--- config.mk ---
export PLATFORM = asap7
export DESIGN_NAME = ps2_rx_port
export DESIGN_NICKNAME = d
export VERILOG_FILES = /design/src/rtl/ps2_rx_port_pkg.sv /design/src/rtl/ps2_rx_frame.sv /design/src/rtl/ps2_rx_port.sv
export SDC_FILE = /design/constraint.sdc
export NUM_CORES = 1
export LEC_CHECK = 0
export BUFFER_PORTS_ARGS = -buffer_cell BUFx2_ASAP7_75t_R
export CAP_MARGIN = 20
export CORE_UTILIZATION = 25
export CORNER = BC
export DETAILED_ROUTE_END_ITERATION = 12
export PLACE_DENSITY = 0.47
export SKIP_LAST_GASP = 1
export SLEW_MARGIN = 25
export SYNTH_ARGS = -nofsm -noshare
export SYNTH_HDL_FRONTEND = slang
export SYNTH_SLANG_ARGS = --single-unit
--- constraint.sdc ---
# times in ps, capacitances in fF
create_clock -name clk -period 260 [get_ports clk]
set_clock_uncertainty 15 [all_clocks]
set_input_delay 26 -clock clk [delete_from_list [all_inputs] [get_ports clk]]
set_output_delay 26 -clock clk [all_outputs]
set_load 0.5 [all_outputs]
--- src/rtl/ps2_rx_port_pkg.sv ---
`default_nettype none
// ============================================================================
// ps2_rx_port_pkg : shared port IDs, status bit map and FSM encoding
// Revision: 1.0
// ============================================================================
package ps2_rx_port_pkg;

  localparam logic [7:0] DEF_DATA_PORT   = 8'd3;
  localparam logic [7:0] DEF_STATUS_PORT = 8'd13;

  localparam int ST_NOT_EMPTY  = 0;
  localparam int ST_FULL       = 1;
  localparam int ST_OVERRUN    = 2;
  localparam int ST_PARITY_ERR = 3;
  localparam int ST_FRAME_ERR  = 4;

  localparam logic [1:0] S_IDLE   = 2'd0;
  localparam logic [1:0] S_DATA   = 2'd1;
  localparam logic [1:0] S_PARITY = 2'd2;
  localparam logic [1:0] S_STOP   = 2'd3;

  // PS/2 uses odd parity across the data byte plus the parity bit.
  function automatic logic odd_ones(input logic [7:0] b, input logic p);
    return ^{b, p};
  endfunction

endpackage
`default_nettype wire

--- src/rtl/ps2_rx_frame.sv ---
`default_nettype none
// ============================================================================
// ps2_rx_frame : PS/2 pin synchroniser, clock filter, deframing FSM, timeout
// Revision: 1.0
// ============================================================================
module ps2_rx_frame
  import ps2_rx_port_pkg::*;
#(
  parameter int FILT_LEN    = 8,
  parameter int TIMEOUT_CYC = 20000
) (
  input  logic       clk,
  input  logic       reset,
  input  logic       ps2c,
  input  logic       ps2d,
  output logic [7:0] rx_byte,
  output logic       byte_ok,
  output logic       par_err,
  output logic       frm_err
);

  localparam int TW = $clog2(TIMEOUT_CYC + 1);

  logic [1:0]          ps2c_sync_q, ps2c_sync_d, ps2d_sync_q, ps2d_sync_d;
  logic [FILT_LEN-1:0] filt_q, filt_d;
  logic                clkf_q, clkf_d;
  logic [1:0]          state_q, state_d;
  logic [2:0]          bitcnt_q, bitcnt_d;
  logic [7:0]          shift_q, shift_d;
  logic                parity_q, parity_d;
  logic [TW-1:0]       tmo_q, tmo_d;
  logic                byte_ok_q, byte_ok_d, par_err_q, par_err_d, frm_err_q, frm_err_d;
  logic                fall, din, par_good;

  assign din = ps2d_sync_q[1];

  always_comb begin
    ps2c_sync_d = {ps2c_sync_q[0], ps2c};
    ps2d_sync_d = {ps2d_sync_q[0], ps2d};
    filt_d      = {filt_q[FILT_LEN-2:0], ps2c_sync_q[1]};
    clkf_d      = clkf_q;
    if (&filt_q)
      clkf_d = 1'b1;
    else if (~|filt_q)
      clkf_d = 1'b0;
  end

  assign fall = clkf_q & ~clkf_d;

  always_comb begin
    state_d   = state_q;
    bitcnt_d  = bitcnt_q;
    shift_d   = shift_q;
    parity_d  = parity_q;
    byte_ok_d = 1'b0;
    par_err_d = 1'b0;
    frm_err_d = 1'b0;
    par_good  = odd_ones(shift_q, parity_q);
    tmo_d     = (state_q == S_IDLE || fall) ? '0 : tmo_q + TW'(1);
    case (state_q)
      S_IDLE: begin
        if (fall && !din) begin
          state_d  = S_DATA;
          bitcnt_d = 3'd0;
        end
      end
      S_DATA: begin
        if (fall) begin
          shift_d  = {din, shift_q[7:1]};
          bitcnt_d = bitcnt_q + 3'd1;
          if (bitcnt_q == 3'd7)
            state_d = S_PARITY;
        end
      end
      S_PARITY: begin
        if (fall) begin
          parity_d = din;
          state_d  = S_STOP;
        end
      end
      default: begin
        if (fall) begin
          state_d   = S_IDLE;
          byte_ok_d = par_good & din;
          par_err_d = ~par_good;
          frm_err_d = ~din;
        end
      end
    endcase
    // A stalled frame is silently dropped so the next start bit resyncs.
    if (state_q != S_IDLE && !fall && tmo_q == TW'(TIMEOUT_CYC)) begin
      state_d = S_IDLE;
      tmo_d   = '0;
    end
  end

  always_ff @(posedge clk or posedge reset) begin
    if (reset) begin
      ps2c_sync_q <= 2'b11;
      ps2d_sync_q <= 2'b11;
      filt_q      <= '1;
      clkf_q      <= 1'b1;
      state_q     <= S_IDLE;
      bitcnt_q    <= 3'd0;
      shift_q     <= 8'h00;
      parity_q    <= 1'b0;
      tmo_q       <= '0;
      byte_ok_q   <= 1'b0;
      par_err_q   <= 1'b0;
      frm_err_q   <= 1'b0;
    end else begin
      ps2c_sync_q <= ps2c_sync_d;
      ps2d_sync_q <= ps2d_sync_d;
      filt_q      <= filt_d;
      clkf_q      <= clkf_d;
      state_q     <= state_d;
      bitcnt_q    <= bitcnt_d;
      shift_q     <= shift_d;
      parity_q    <= parity_d;
      tmo_q       <= tmo_d;
      byte_ok_q   <= byte_ok_d;
      par_err_q   <= par_err_d;
      frm_err_q   <= frm_err_d;
    end
  end

  assign rx_byte = shift_q;
  assign byte_ok = byte_ok_q;
  assign par_err = par_err_q;
  assign frm_err = frm_err_q;

endmodule
`default_nettype wire

--- src/rtl/ps2_rx_port.sv ---
`default_nettype none
// ============================================================================
// ps2_rx_port : PS/2 keyboard receiver with PicoBlaze input-port FIFO/status
// Revision: 1.0
// ============================================================================
module ps2_rx_port
  import ps2_rx_port_pkg::*;
#(
  parameter logic [7:0] PS2_DATA_PORT   = DEF_DATA_PORT,
  parameter logic [7:0] PS2_STATUS_PORT = DEF_STATUS_PORT,
  parameter int         FIFO_AW         = 2,
  parameter int         FILT_LEN        = 8,
  parameter int         TIMEOUT_CYC     = 20000
) (
  input  logic       clk,
  input  logic       reset,
  input  logic       ps2c,
  input  logic       ps2d,
  input  logic [7:0] port_id,
  input  logic       read_strobe,
  output logic [7:0] data_out,
  output logic       rx_ready
);

  localparam int DEPTH = 2 ** FIFO_AW;

  logic [7:0]       rx_byte;
  logic             byte_ok, par_err, frm_err;
  logic [7:0]       mem_q [DEPTH];
  logic [FIFO_AW:0] wptr_q, wptr_d, rptr_q, rptr_d;
  logic             overrun_q, overrun_d, parity_err_q, parity_err_d;
  logic             frame_err_q, frame_err_d, rx_ready_q, rx_ready_d;
  logic             empty, full, data_rd, status_rd, pop, push;
  logic [7:0]       status;

  ps2_rx_frame #(
    .FILT_LEN    (FILT_LEN),
    .TIMEOUT_CYC (TIMEOUT_CYC)
  ) u_frame (
    .clk     (clk),
    .reset   (reset),
    .ps2c    (ps2c),
    .ps2d    (ps2d),
    .rx_byte (rx_byte),
    .byte_ok (byte_ok),
    .par_err (par_err),
    .frm_err (frm_err)
  );

  assign empty     = (wptr_q == rptr_q);
  assign full      = (wptr_q[FIFO_AW-1:0] == rptr_q[FIFO_AW-1:0]) && (wptr_q[FIFO_AW] != rptr_q[FIFO_AW]);
  assign data_rd   = read_strobe && (port_id == PS2_DATA_PORT);
  assign status_rd = read_strobe && (port_id == PS2_STATUS_PORT);
  assign pop       = data_rd && !empty;
  // A simultaneous pop frees the head slot, so a full FIFO still accepts.
  assign push      = byte_ok && (!full || pop);

  always_comb begin
    wptr_d       = wptr_q + {{FIFO_AW{1'b0}}, push};
    rptr_d       = rptr_q + {{FIFO_AW{1'b0}}, pop};
    overrun_d    = (byte_ok && full && !pop) || (overrun_q && !status_rd);
    parity_err_d = par_err || (parity_err_q && !status_rd);
    frame_err_d  = frm_err || (frame_err_q && !status_rd);
    rx_ready_d   = (wptr_d != rptr_d);
  end

  always_ff @(posedge clk or posedge reset) begin
    if (reset) begin
      wptr_q       <= '0;
      rptr_q       <= '0;
      overrun_q    <= 1'b0;
      parity_err_q <= 1'b0;
      frame_err_q  <= 1'b0;
      rx_ready_q   <= 1'b0;
    end else begin
      wptr_q       <= wptr_d;
      rptr_q       <= rptr_d;
      overrun_q    <= overrun_d;
      parity_err_q <= parity_err_d;
      frame_err_q  <= frame_err_d;
      rx_ready_q   <= rx_ready_d;
    end
  end

  always_ff @(posedge clk) begin
    if (push)
      mem_q[wptr_q[FIFO_AW-1:0]] <= rx_byte;
  end

  always_comb begin
    status                = 8'h00;
    status[ST_NOT_EMPTY]  = !empty;
    status[ST_FULL]       = full;
    status[ST_OVERRUN]    = overrun_q;
    status[ST_PARITY_ERR] = parity_err_q;
    status[ST_FRAME_ERR]  = frame_err_q;
    data_out              = 8'h00;
    if (port_id == PS2_DATA_PORT)
      data_out = empty ? 8'h00 : mem_q[rptr_q[FIFO_AW-1:0]];
    else if (port_id == PS2_STATUS_PORT)
      data_out = status;
  end

  assign rx_ready = rx_ready_q;

endmodule
`default_nettype wire

==> results of run 1 <==
-- state kept, by name, summed over array words and instances, names as in the netlist --
name	cells
mem_q	32
u_frame.tmo_q	15
u_frame.filt_q	8
u_frame.rx_byte	8
rptr_q	3
u_frame.bitcnt_q	3
wptr_q	3
u_frame.ps2c_sync_q	2
u_frame.ps2d_sync_q	2
u_frame.state_q	2
frame_err_q	1
overrun_q	1
parity_err_q	1
rx_ready	1
u_frame.byte_ok	1
u_frame.clkf_q	1
u_frame.frm_err	1
u_frame.par_err	1
u_frame.parity_q	1
-- synth_stat cells (8+ instances only) --
| library cell | count | area share |
|---|---|---|
| XNOR2x2 | 15 | 0.039 |
| DFFHQNx1 | 32 | 0.15 |
| NOR2x1 | 9 | 0.013 |
| NAND2x1 | 37 | 0.052 |
| AOI21x1 | 30 | 0.056 |
| BUFx2 | 19 | 0.022 |
| OAI21x1 | 16 | 0.030 |
| AND3x1 | 30 | 0.042 |
| DFFASRHQNx1 | 55 | 0.34 |
| XOR2x2 | 8 | 0.021 |
| OA211x2 | 14 | 0.026 |
| OA21x2 | 19 | 0.031 |
| AND2x2 | 27 | 0.038 |
| OR3x1 | 11 | 0.015 |
| AO21x1 | 12 | 0.017 |
| INVx1 | 46 | 0.032 |
-- per-layer routing --
metal / up-vias / wire [um] / GRT usage
M1: 1569 / - / -
M2: 2248 / 463 / 0.100
M3: 126 / 550 / 0.0877
M4: 18 / 56 / 0.0147
M5: 0 / 25 / 0.0120
M6: 0 / 0 / 0
M7: - / 0 / 0
-- cells in the final DEF (no fill, tap or decap), types with 27 or more instances in the layout --
cell,count
AND2x2,27
AND3x1,29
AOI21x1,30
BUFx2,28
BUFx3,32
DFFASRHQNx1,55
DFFHQNx1,32
INVx1,44
NAND2x1,37
TIEHIx1,55
-- kinds of logic after synthesis --
family                    count (synthesis)
AOI/OAI and AO/OA                        97
DFF                                      87
buffers and inverters                    70
xor gates and xnor gates                 23
other                                     1
and+or+nand+nor                         147
-- final timing paths --
kind / startpoint / endpoint / slack [ps] / cells after the start
setup / recovery: rptr_q[2] / data_out[4] / -7 / 7
hold / removal: read_strobe / frame_err_q / 4 / 4
setup reg to reg: u_frame.tmo_q[4] / u_frame.tmo_q[14] / 6 / 7
hold reg to reg: u_frame.ps2c_sync_q[1] / u_frame.filt_q[0] / 16 / 1
max in group asynchronous: reset / u_frame.rx_byte[5] / 153 / 5
min in group asynchronous: reset / u_frame.tmo_q[13] / 7 / 4
-- tightest hold or removal path, stage by stage --
cell	delay [ps]
BUFx2	10
BUFx2	16
AND2x2	20
OAI21x1	8
-- per-stage QoR --
stage                util  setup WS (ps)
global placement    0.283           10.7
detailed placement  0.283           8.43
floorplan               -          -10.2
CTS                 0.301          -10.6
finish              0.302          -7.39
global route        0.302          -17.0
-- power breakdown --
| part | switching, mW | total, mW | internal (mW) |
|---|---|---|---|
| sequential | 0.00563 | 0.404 | 0.398 |
| clock | 0.190 | 0.397 | 0.207 |
| combinational | 0.0430 | 0.0825 | 0.0395 |
-- cell type report --
class	count	area share
Tap cell	116	0.0455
Multi-Input combinational cell	267	0.382
Clock inverter	4	0.00765
Inverter	47	0.0284
Tie cell	55	0.0324
Sequential cell	87	0.406
Clock buffer	12	0.0257
Timing Repair Buffer	64	0.0726
-- timing repair --
action                                  in CTS  in global routing
hold buffers                                11                  0
setup buffers                                7                  3
gates resized for setup                      7                  6
endpoints found under the setup margin       8                 17
pin swaps                                    4                  4
hold endpoints to repair                    34                  0
==> results.txt, run 1 <==
Status - finished with violations
Failing checks - negative setup slack
Crit path DAT - 226 ps
CP cell instances - XOR2x2 -> OR3x1 -> AND5x2 -> BUFx6f -> OA21x2 -> AO21x1 -> BUFx3
Avg Cell Area, Syn - 0.146 um^2
Endpoints failing hold - 0
Area of the multi-input gates - 28.4 um^2
Flip-flop and latch count after synthesis - 87
Leakage - 45.1 nW
Final Cell Area - 74.3 um^2
N_diodes - 0
Power per Cell Area - 11900 mW/mm^2
Slew headroom - 0.655
DRC - 0
Die width - 17.8 um
Number of global-route vias before repair - 3721
Seq/Total Area, Yosys - 0.485
Power, Total - 0.884 mW
First-pass GRT wire length - 1820 um
Async S/R FF share, synth - 0.632
Root buffer cell - BUFx4
Combinational family with the most area after synthesis - simple AND/OR/NAND/NOR gates
DRT Wirelength - 1090 um
Share of post-route cells with drive strength above 1 - 0.345
Die Span Y - 17.8 um
Placed cell areas - 69.7 um^2
Total track usage - 0.0439
Number of buffers added on ports - 21
FILL cells - 1097
RSZ-0062 raised after global routing - yes
Register area - 30.2 um^2
Clock sinks - 87
Critical setup path kind - flop to output port
Post-synthesis cell count - 425
Warnings, synthesis - 1
Max VDD drop - 4880 uV
Avg WL per Cell - 1.68 um
Reg clk slew, reported paths - 22 ps
FP Rows - 58
CP bufs+invs - 2
Slew Viols, Final - 0
Hold/Removal Path Class - input pin to flop
Total Nets Final - 544
Final Cycle Share - 1.03
Xor/xnor share of the synthesized area - 0.0593
Non-Filler Instances - 652
CP max FO - 4
Max cap viols - 0
Highest-delay cell along the critical path - DFFASRHQNx1
H-Tree Level Count - 3
Setup_tns - -29.8 ps
Via density - 6.08
Post-DP HPWL - 799 um
Critical path's top delay family - flip-flops
Synth Flop Type - DFFASRHQNx1
Worst-Margin Slew - 110 ps
CTS tree - done
Layout area overhead - 19.5%
Inserted Clock Buffers - 9
Post-synth cell types - 36
Post-Syn Area - 62.2 um^2
CP endpoint kind - output port
Largest net degree at the start of global routing - 30
Compound-Gate Fraction of Synth Area - 0.175
Critical Path Source Type - flop
Final-report setup violation count - 6
Worst path max stage delay - 49 ps
Fin crit period - 267 ps
CP required - 219 ps
Io pins - 22
Fmax achieved - 3.74 GHz
Simple-gate share of the synthesized area - 0.219
Die ar. - 316 um^2
Post-synthesis adder-cell area fraction - 0
Worst hold margin - 3.76 ps
Clock Path Buffers - 2
Core Area - 246 um^2
Min setup slack post-route - -7.39 ps
Routability cong. - 0.545
Total grt overflow - 0
Skew-Pair Late Insertion Delay - 50 ps
Drt first pass iters - 4
DRT iter0 DRCs - 69
Starting density of the core - 0.253
Routed via count - 3961
Final antenna-violating net count - 0
Placed Cells - 615
(Power assumes the default switching activity.)
==> run 2, diff against run 1 <==
PLACE_DENSITY = default   (was 0.47)
==> run 2 against run 1 <==
Net effect:
- critical path type unchanged
- critical endpoint unchanged
- clock power about the same
- global-route usage increased by 0.13 points
- the run still ends with negative setup slack unresolved
- design area up 0.14%
==> results.txt, run 2 (same netlist as run 1, synthesis figures left out) <==
N_diodes - 0 (unchanged)
Drt first pass iters - 4 (unchanged)
Max VDD drop - 3560 uV (-27%)
Register-to-register setup slack - 4 ps (-2 ps)
CTS tree - done
Io pins - 22 (unchanged)
CP endpoint kind - output port
Die Span Y - 17.8 um (unchanged)
Status - finished with violations
Fmax achieved - 3.75 GHz (+0.35%)
First-pass GRT wire length - 1860 um (+2.1%)
Avg WL per Cell - 1.76 um (+4.7%)
Placed cell areas - 69.8 um^2 (about the same)
Clock Path Buffers - 2 (unchanged)
Hold/Removal Path Class - input pin to asynchronous set/reset pin
Final Cycle Share - 1.02 (-0.00364)
H-Tree Level Count - 3 (unchanged)
Die ar. - 316 um^2 (unchanged)
Failing checks - negative setup slack
Max reg flops - 32 (unchanged)
Critical Path Source Type - flop
Core Area - 246 um^2 (unchanged)
Die width - 17.8 um (unchanged)
Clock sinks - 87 (unchanged)
CP max FO - 3 (-1)
Crit path DAT - 225 ps (about the same)
Final Cell Area - 74.4 um^2 (+0.14%)
Routability cong. - 0.562 (+3.1%)
Setup_tns - -12.2 ps (+17.6 ps)
Layout area overhead - 19.6%
Fin crit period - 266 ps (-0.945 ps)
M3 WL - 616 um (+12%)
Fin util - 0.303 (+0.000415)
Critical setup path kind - flop to output port
Leakage - 45.6 nW (+0.97%)
Reg clk slew, reported paths - 21 ps (about the same)
CP required - 219 ps (about the same)
Total grt overflow - 0 (unchanged)
Via density - 6.22 (+2.4%)
Placed Cells - 615 (unchanged)
Power per Cell Area - 11900 mW/mm^2 (+0.14%)
Endpoints failing hold - 0 (unchanged)
Number of buffers added on ports - 21 (unchanged)
Total Nets Final - 546 (+0.37%)
Non-Filler Instances - 654 (+0.31%)
Largest net degree at the start of global routing - 41 (+37%)
Slew headroom - 0.514 (-0.141)
RSZ-0062 raised after global routing - yes
Highest metal used - M5
Routed via count - 4069 (+2.7%)
Inserted Clock Buffers - 9 (unchanged)
DRC - 0 (unchanged)
Final antenna-violating net count - 0 (unchanged)
DRT Wirelength - 1150 um (+5.0%)
Skew-Pair Late Insertion Delay - 50 ps (about the same)
Routed length on M2 - 442 um (-4.5%)
FP Rows - 58 (unchanged)
DRT iter0 DRCs - 80 (+16%)
Final-report setup violation count - 2 (-4)
Slew Viols, Final - 0 (unchanged)
Worst-Margin Slew - 155 ps (+45.0 ps)
Max cap viols - 0 (unchanged)
Wire length on M4 - 56 um (unchanged)
Post-DP HPWL - 793 um (-0.75%)
Starting density of the core - 0.253 (unchanged)
Number of global-route vias before repair - 3899 (+4.8%)
Share of post-route cells with drive strength above 1 - 0.348 (+0.00243)
Root buffer cell - BUFx4
Min setup slack post-route - -6.44 ps (+0.945 ps)
Total track usage - 0.0452 (+0.00135)
Most frequent cells in the layout - DFFASRHQNx1, TIEHIx1, INVx1
-- run 2: cell types whose count changed in the layout (fill, tap and decap cells not counted) --
| cell | before | now |
|---|---|---|
| BUFx12f | 0 | 1 |
| BUFx2 | 28 | 30 |
| BUFx3 | 32 | 30 |
| BUFx4 | 9 | 10 |
| BUFx4f | 0 | 4 |
| BUFx5 | 2 | 0 |
| BUFx6f | 3 | 2 |
| CKINVDCx5p33 | 1 | 0 |
| INVx3 | 3 | 2 |
| INVx4 | 0 | 2 |
| INVx5 | 1 | 0 |
-- run 2: metrics by stage --
stage	setup WS (ps)	power, mW	hold slack, ps
after floorplan	-10.2	0.477	1.03
after global placement	10.9	0.491	12.2
after detailed placement	9.54	0.492	12.1
after CTS	-8.97	0.889	0.00140
after global routing	-14.5	0.908	2.37
final	-6.44	0.886	0.305
-- run 2: report_power, final --
part	switching [mW]	internal (mW)
clock	0.184	0.210
sequential	0.00563	0.399
combinational	0.0452	0.0423
total	0.235	0.651
-- run 2: area by class of cell --
type	count	area [um^2]
Clock inverter	3	0.248
Sequential cell	87	30.2
Fill cell	1092	172
Tie cell	55	2.41
Tap cell	116	3.38
Inverter	47	2.11
Multi-Input combinational cell	267	28.4
Timing Repair Buffer	66	5.70
Clock buffer	13	2.03
-- run 2: path summary, 6_finish.rpt --
check	startpoint	cells past startpoint	to
max	rptr_q[0]	7	data_out[4]
min	reset	3	rptr_q[2]
max reg2reg	rptr_q[0]	9	rx_ready
min reg2reg	u_frame.par_err	1	parity_err_q
max in group asynchronous	reset	4	u_frame.rx_byte[7]
min in group clk	ps2d	5	u_frame.ps2d_sync_q[0]
-- run 2: worst max-delay path: stages, from the launching register on --
cell and delay [ps]:
DFFASRHQNx1 50, XOR2x2 29, OR3x1 16, AND5x2 26, BUFx3 15, OA21x2 16
AO21x1 11, BUFx3 12
-- run 2: metal layers --
metal  vias to the layer above  global-route usage
M1                        1573                   -
M2                        2317              0.0940
M3                         147              0.0972
M4                          32              0.0143
M5                           0              0.0145
M6                           0                   0
M7                           -                   0
-- run 2: timing repair --
| item | 4_1_cts | 5_1_grt |
|---|---|---|
| hold endpoints to repair | 32 | 3 |
| setup endpoints to repair | 8 | 14 |
| hold buffers | 10 | 1 |
| pin swaps | 4 | 2 |
| resized for setup | 13 | 2 |
| setup buffers | 9 | 2 |
| gates cloned | 1 | 0 |
==> run 3, diff against run 2 <==
SKIP_CTS_REPAIR_TIMING = 1   (was default)
==> run 3 against run 2 <==
Net effect:
- design area about the same
- die area did not move
- routed wire length down 1.3%
- highest routed layer unchanged
- critical path type unchanged
- setup slack worse by 8.4 ps
- the flow still finishes with violations (negative setup slack)
- register-to-register slack worse by 6 ps
- sequential power hardly changed
- power down 0.49%
- utilization about the same
- via count barely moved
- first-iteration DRC count grew 8.8%
==> results.txt, run 3 (same netlist as run 1, synthesis figures left out) <==
CP max FO - 4 (+1)
Min setup slack post-route - -14.8 ps (-8.39 ps)
R2R depth - 9 (unchanged)
Failing checks - negative setup slack
Slew headroom - 0.511 (-0.00360)
Share of post-route cells with drive strength above 1 - 0.348 (unchanged)
Skew-Pair Late Insertion Delay - 49 ps (about the same)
Hold/Removal Path Class - input pin to asynchronous set/reset pin
RR Startpoint - rptr_q[0]
FP Rows - 58 (unchanged)
Worst-Margin Slew - 157 ps (+1.15 ps)
Final antenna-violating net count - 0 (unchanged)
DRT Wirelength - 1130 um (-1.3%)
Total Nets Final - 546 (unchanged)
H-Tree Level Count - 3 (unchanged)
Max VDD drop - 3660 uV (+2.7%)
Largest net degree at the start of global routing - 41 (unchanged)
Place WS - 9.54 ps (unchanged)
Die ar. - 316 um^2 (unchanged)
CP endpoint kind - output port
Placed cell areas - 69.8 um^2 (unchanged)
Max reg flops - 32 (unchanged)
Power, Total - 0.882 mW (-0.49%)
Slew Viols, Final - 0 (unchanged)
Io pins - 22 (unchanged)
Endpoints failing hold - 0 (unchanged)
Starting density of the core - 0.253 (unchanged)
Setup_tns - -71.4 ps (-59.2 ps)
Post-DP HPWL - 793 um (unchanged)
Total grt overflow - 0 (unchanged)
Via density - 6.22 (about the same)
Layout area overhead - 19.5% (about the same)
Leakage - 45.4 nW (-0.44%)
Reg clk slew, reported paths - 20 ps (about the same)
Crit path DAT - 234 ps (+8 ps)
Routability cong. - 0.562 (unchanged)
Critical Path Source Type - flop
Placed Cells - 615 (unchanged)
DRC - 0 (unchanged)
CP required - 219 ps (about the same)
Power per Cell Area - 11900 mW/mm^2 (-0.39%)
Fmax achieved - 3.64 GHz (-3.1%)
Number of buffers added on ports - 21 (unchanged)
Avg WL per Cell - 1.73 um (-1.3%)
Die Span Y - 17.8 um (unchanged)
Register-to-register setup slack - -2 ps (-6 ps)
Root buffer cell - BUFx4
Max cap viols - 0 (unchanged)
Die width - 17.8 um (unchanged)
Inserted Clock Buffers - 9 (unchanged)
Routed via count - 4071 (+0.049%)
N_diodes - 0 (unchanged)
Drt first pass iters - 4 (unchanged)
Fin crit period - 275 ps (+8.39 ps)
RSZ-0062 raised after global routing - yes
R2r endpoint - rx_ready
Total track usage - 0.0438 (-0.00143)
Number of global-route vias before repair - 3776 (-3.2%)
Non-Filler Instances - 654 (unchanged)
Core Area - 246 um^2 (unchanged)
First-pass GRT wire length - 1800 um (-3.2%)
DRT iter0 DRCs - 87 (+8.8%)
Status - finished with violations
Clock sinks - 87 (unchanged)
Critical setup path kind - flop to output port
Most frequent cells in the layout - DFFASRHQNx1, TIEHIx1, INVx1
Final-report setup violation count - 9 (+7)
Clock Path Buffers - 2 (unchanged)
CTS tree - done
Final Cycle Share - 1.06 (+0.0323)
Final Cell Area - 74.4 um^2 (about the same)
## run 3: changes by cell type in the layout (fill, tap and decap cells not counted)
| cell | previous run | this run |
|---|---|---|
| AND3x1 | 29 | 30 |
| AND3x2 | 2 | 1 |
| AO22x1 | 3 | 2 |
| AO22x2 | 0 | 1 |
| BUFx12f | 1 | 0 |
| BUFx2 | 30 | 27 |
| BUFx3 | 30 | 34 |
| BUFx4 | 10 | 9 |
| BUFx4f | 4 | 2 |
| BUFx5 | 0 | 1 |
| BUFx6f | 2 | 4 |
| INVx2 | 2 | 3 |
| INVx3 | 2 | 1 |
## run 3: power by group
part           total (mW)  switching (mW)  leakage (nW)  internal (mW)
Clock               0.393           0.184          1.95          0.210
Sequential          0.405         0.00570          10.4          0.399
Combinational      0.0839          0.0438          33.0         0.0401
Total               0.882           0.233          45.4          0.649
## run 3: worst max path at each step
stage / cells past startpoint / to / from
after floorplan: 7 / u_frame.tmo_q[14] / u_frame.tmo_q[0]
after global placement: 7 / u_frame.tmo_q[14] / u_frame.tmo_q[4]
after detailed placement: 7 / u_frame.tmo_q[14] / u_frame.tmo_q[4]
after CTS: 6 / data_out[1] / wptr_q[2]
after global routing: 7 / data_out[4] / rptr_q[0]
final: 7 / data_out[4] / rptr_q[0]
## run 3: critical path, stage by stage (launching register included)
cell         delay [ps]
DFFASRHQNx1          50
XOR2x2               32
OR3x1                18
AND5x2               29
BUFx6f               15
OA21x2               15
AO21x1               11
BUFx3                12
## run 3: stage by stage
step | util | hold WS, ps
6_report | 0.302 | 1.18
2_1_floorplan | - | 1.03
4_1_cts | 0.293 | -43.6
5_1_grt | 0.302 | 2.36
3_3_place_gp | 0.284 | 12.2
3_5_place_dp | 0.284 | 12.1
## run 3: per-layer routing
layer | track usage | wire length (um)
M2 | 0.0923 | 439
M3 | 0.0929 | 602
M4 | 0.0145 | 64
M5 | 0.0136 | 28
M6 | 0 | 0
M7 | 0 | 0
## run 3: final cells by class
type | count | area (um^2)
Tie cell | 55 | 2.41
Timing Repair Buffer | 66 | 5.64
Multi-Input combinational cell | 267 | 28.4
Fill cell | 1101 | 172
Clock buffer | 13 | 2.03
Sequential cell | 87 | 30.2
Inverter | 47 | 2.10
Tap cell | 116 | 3.38
Clock inverter | 3 | 0.248
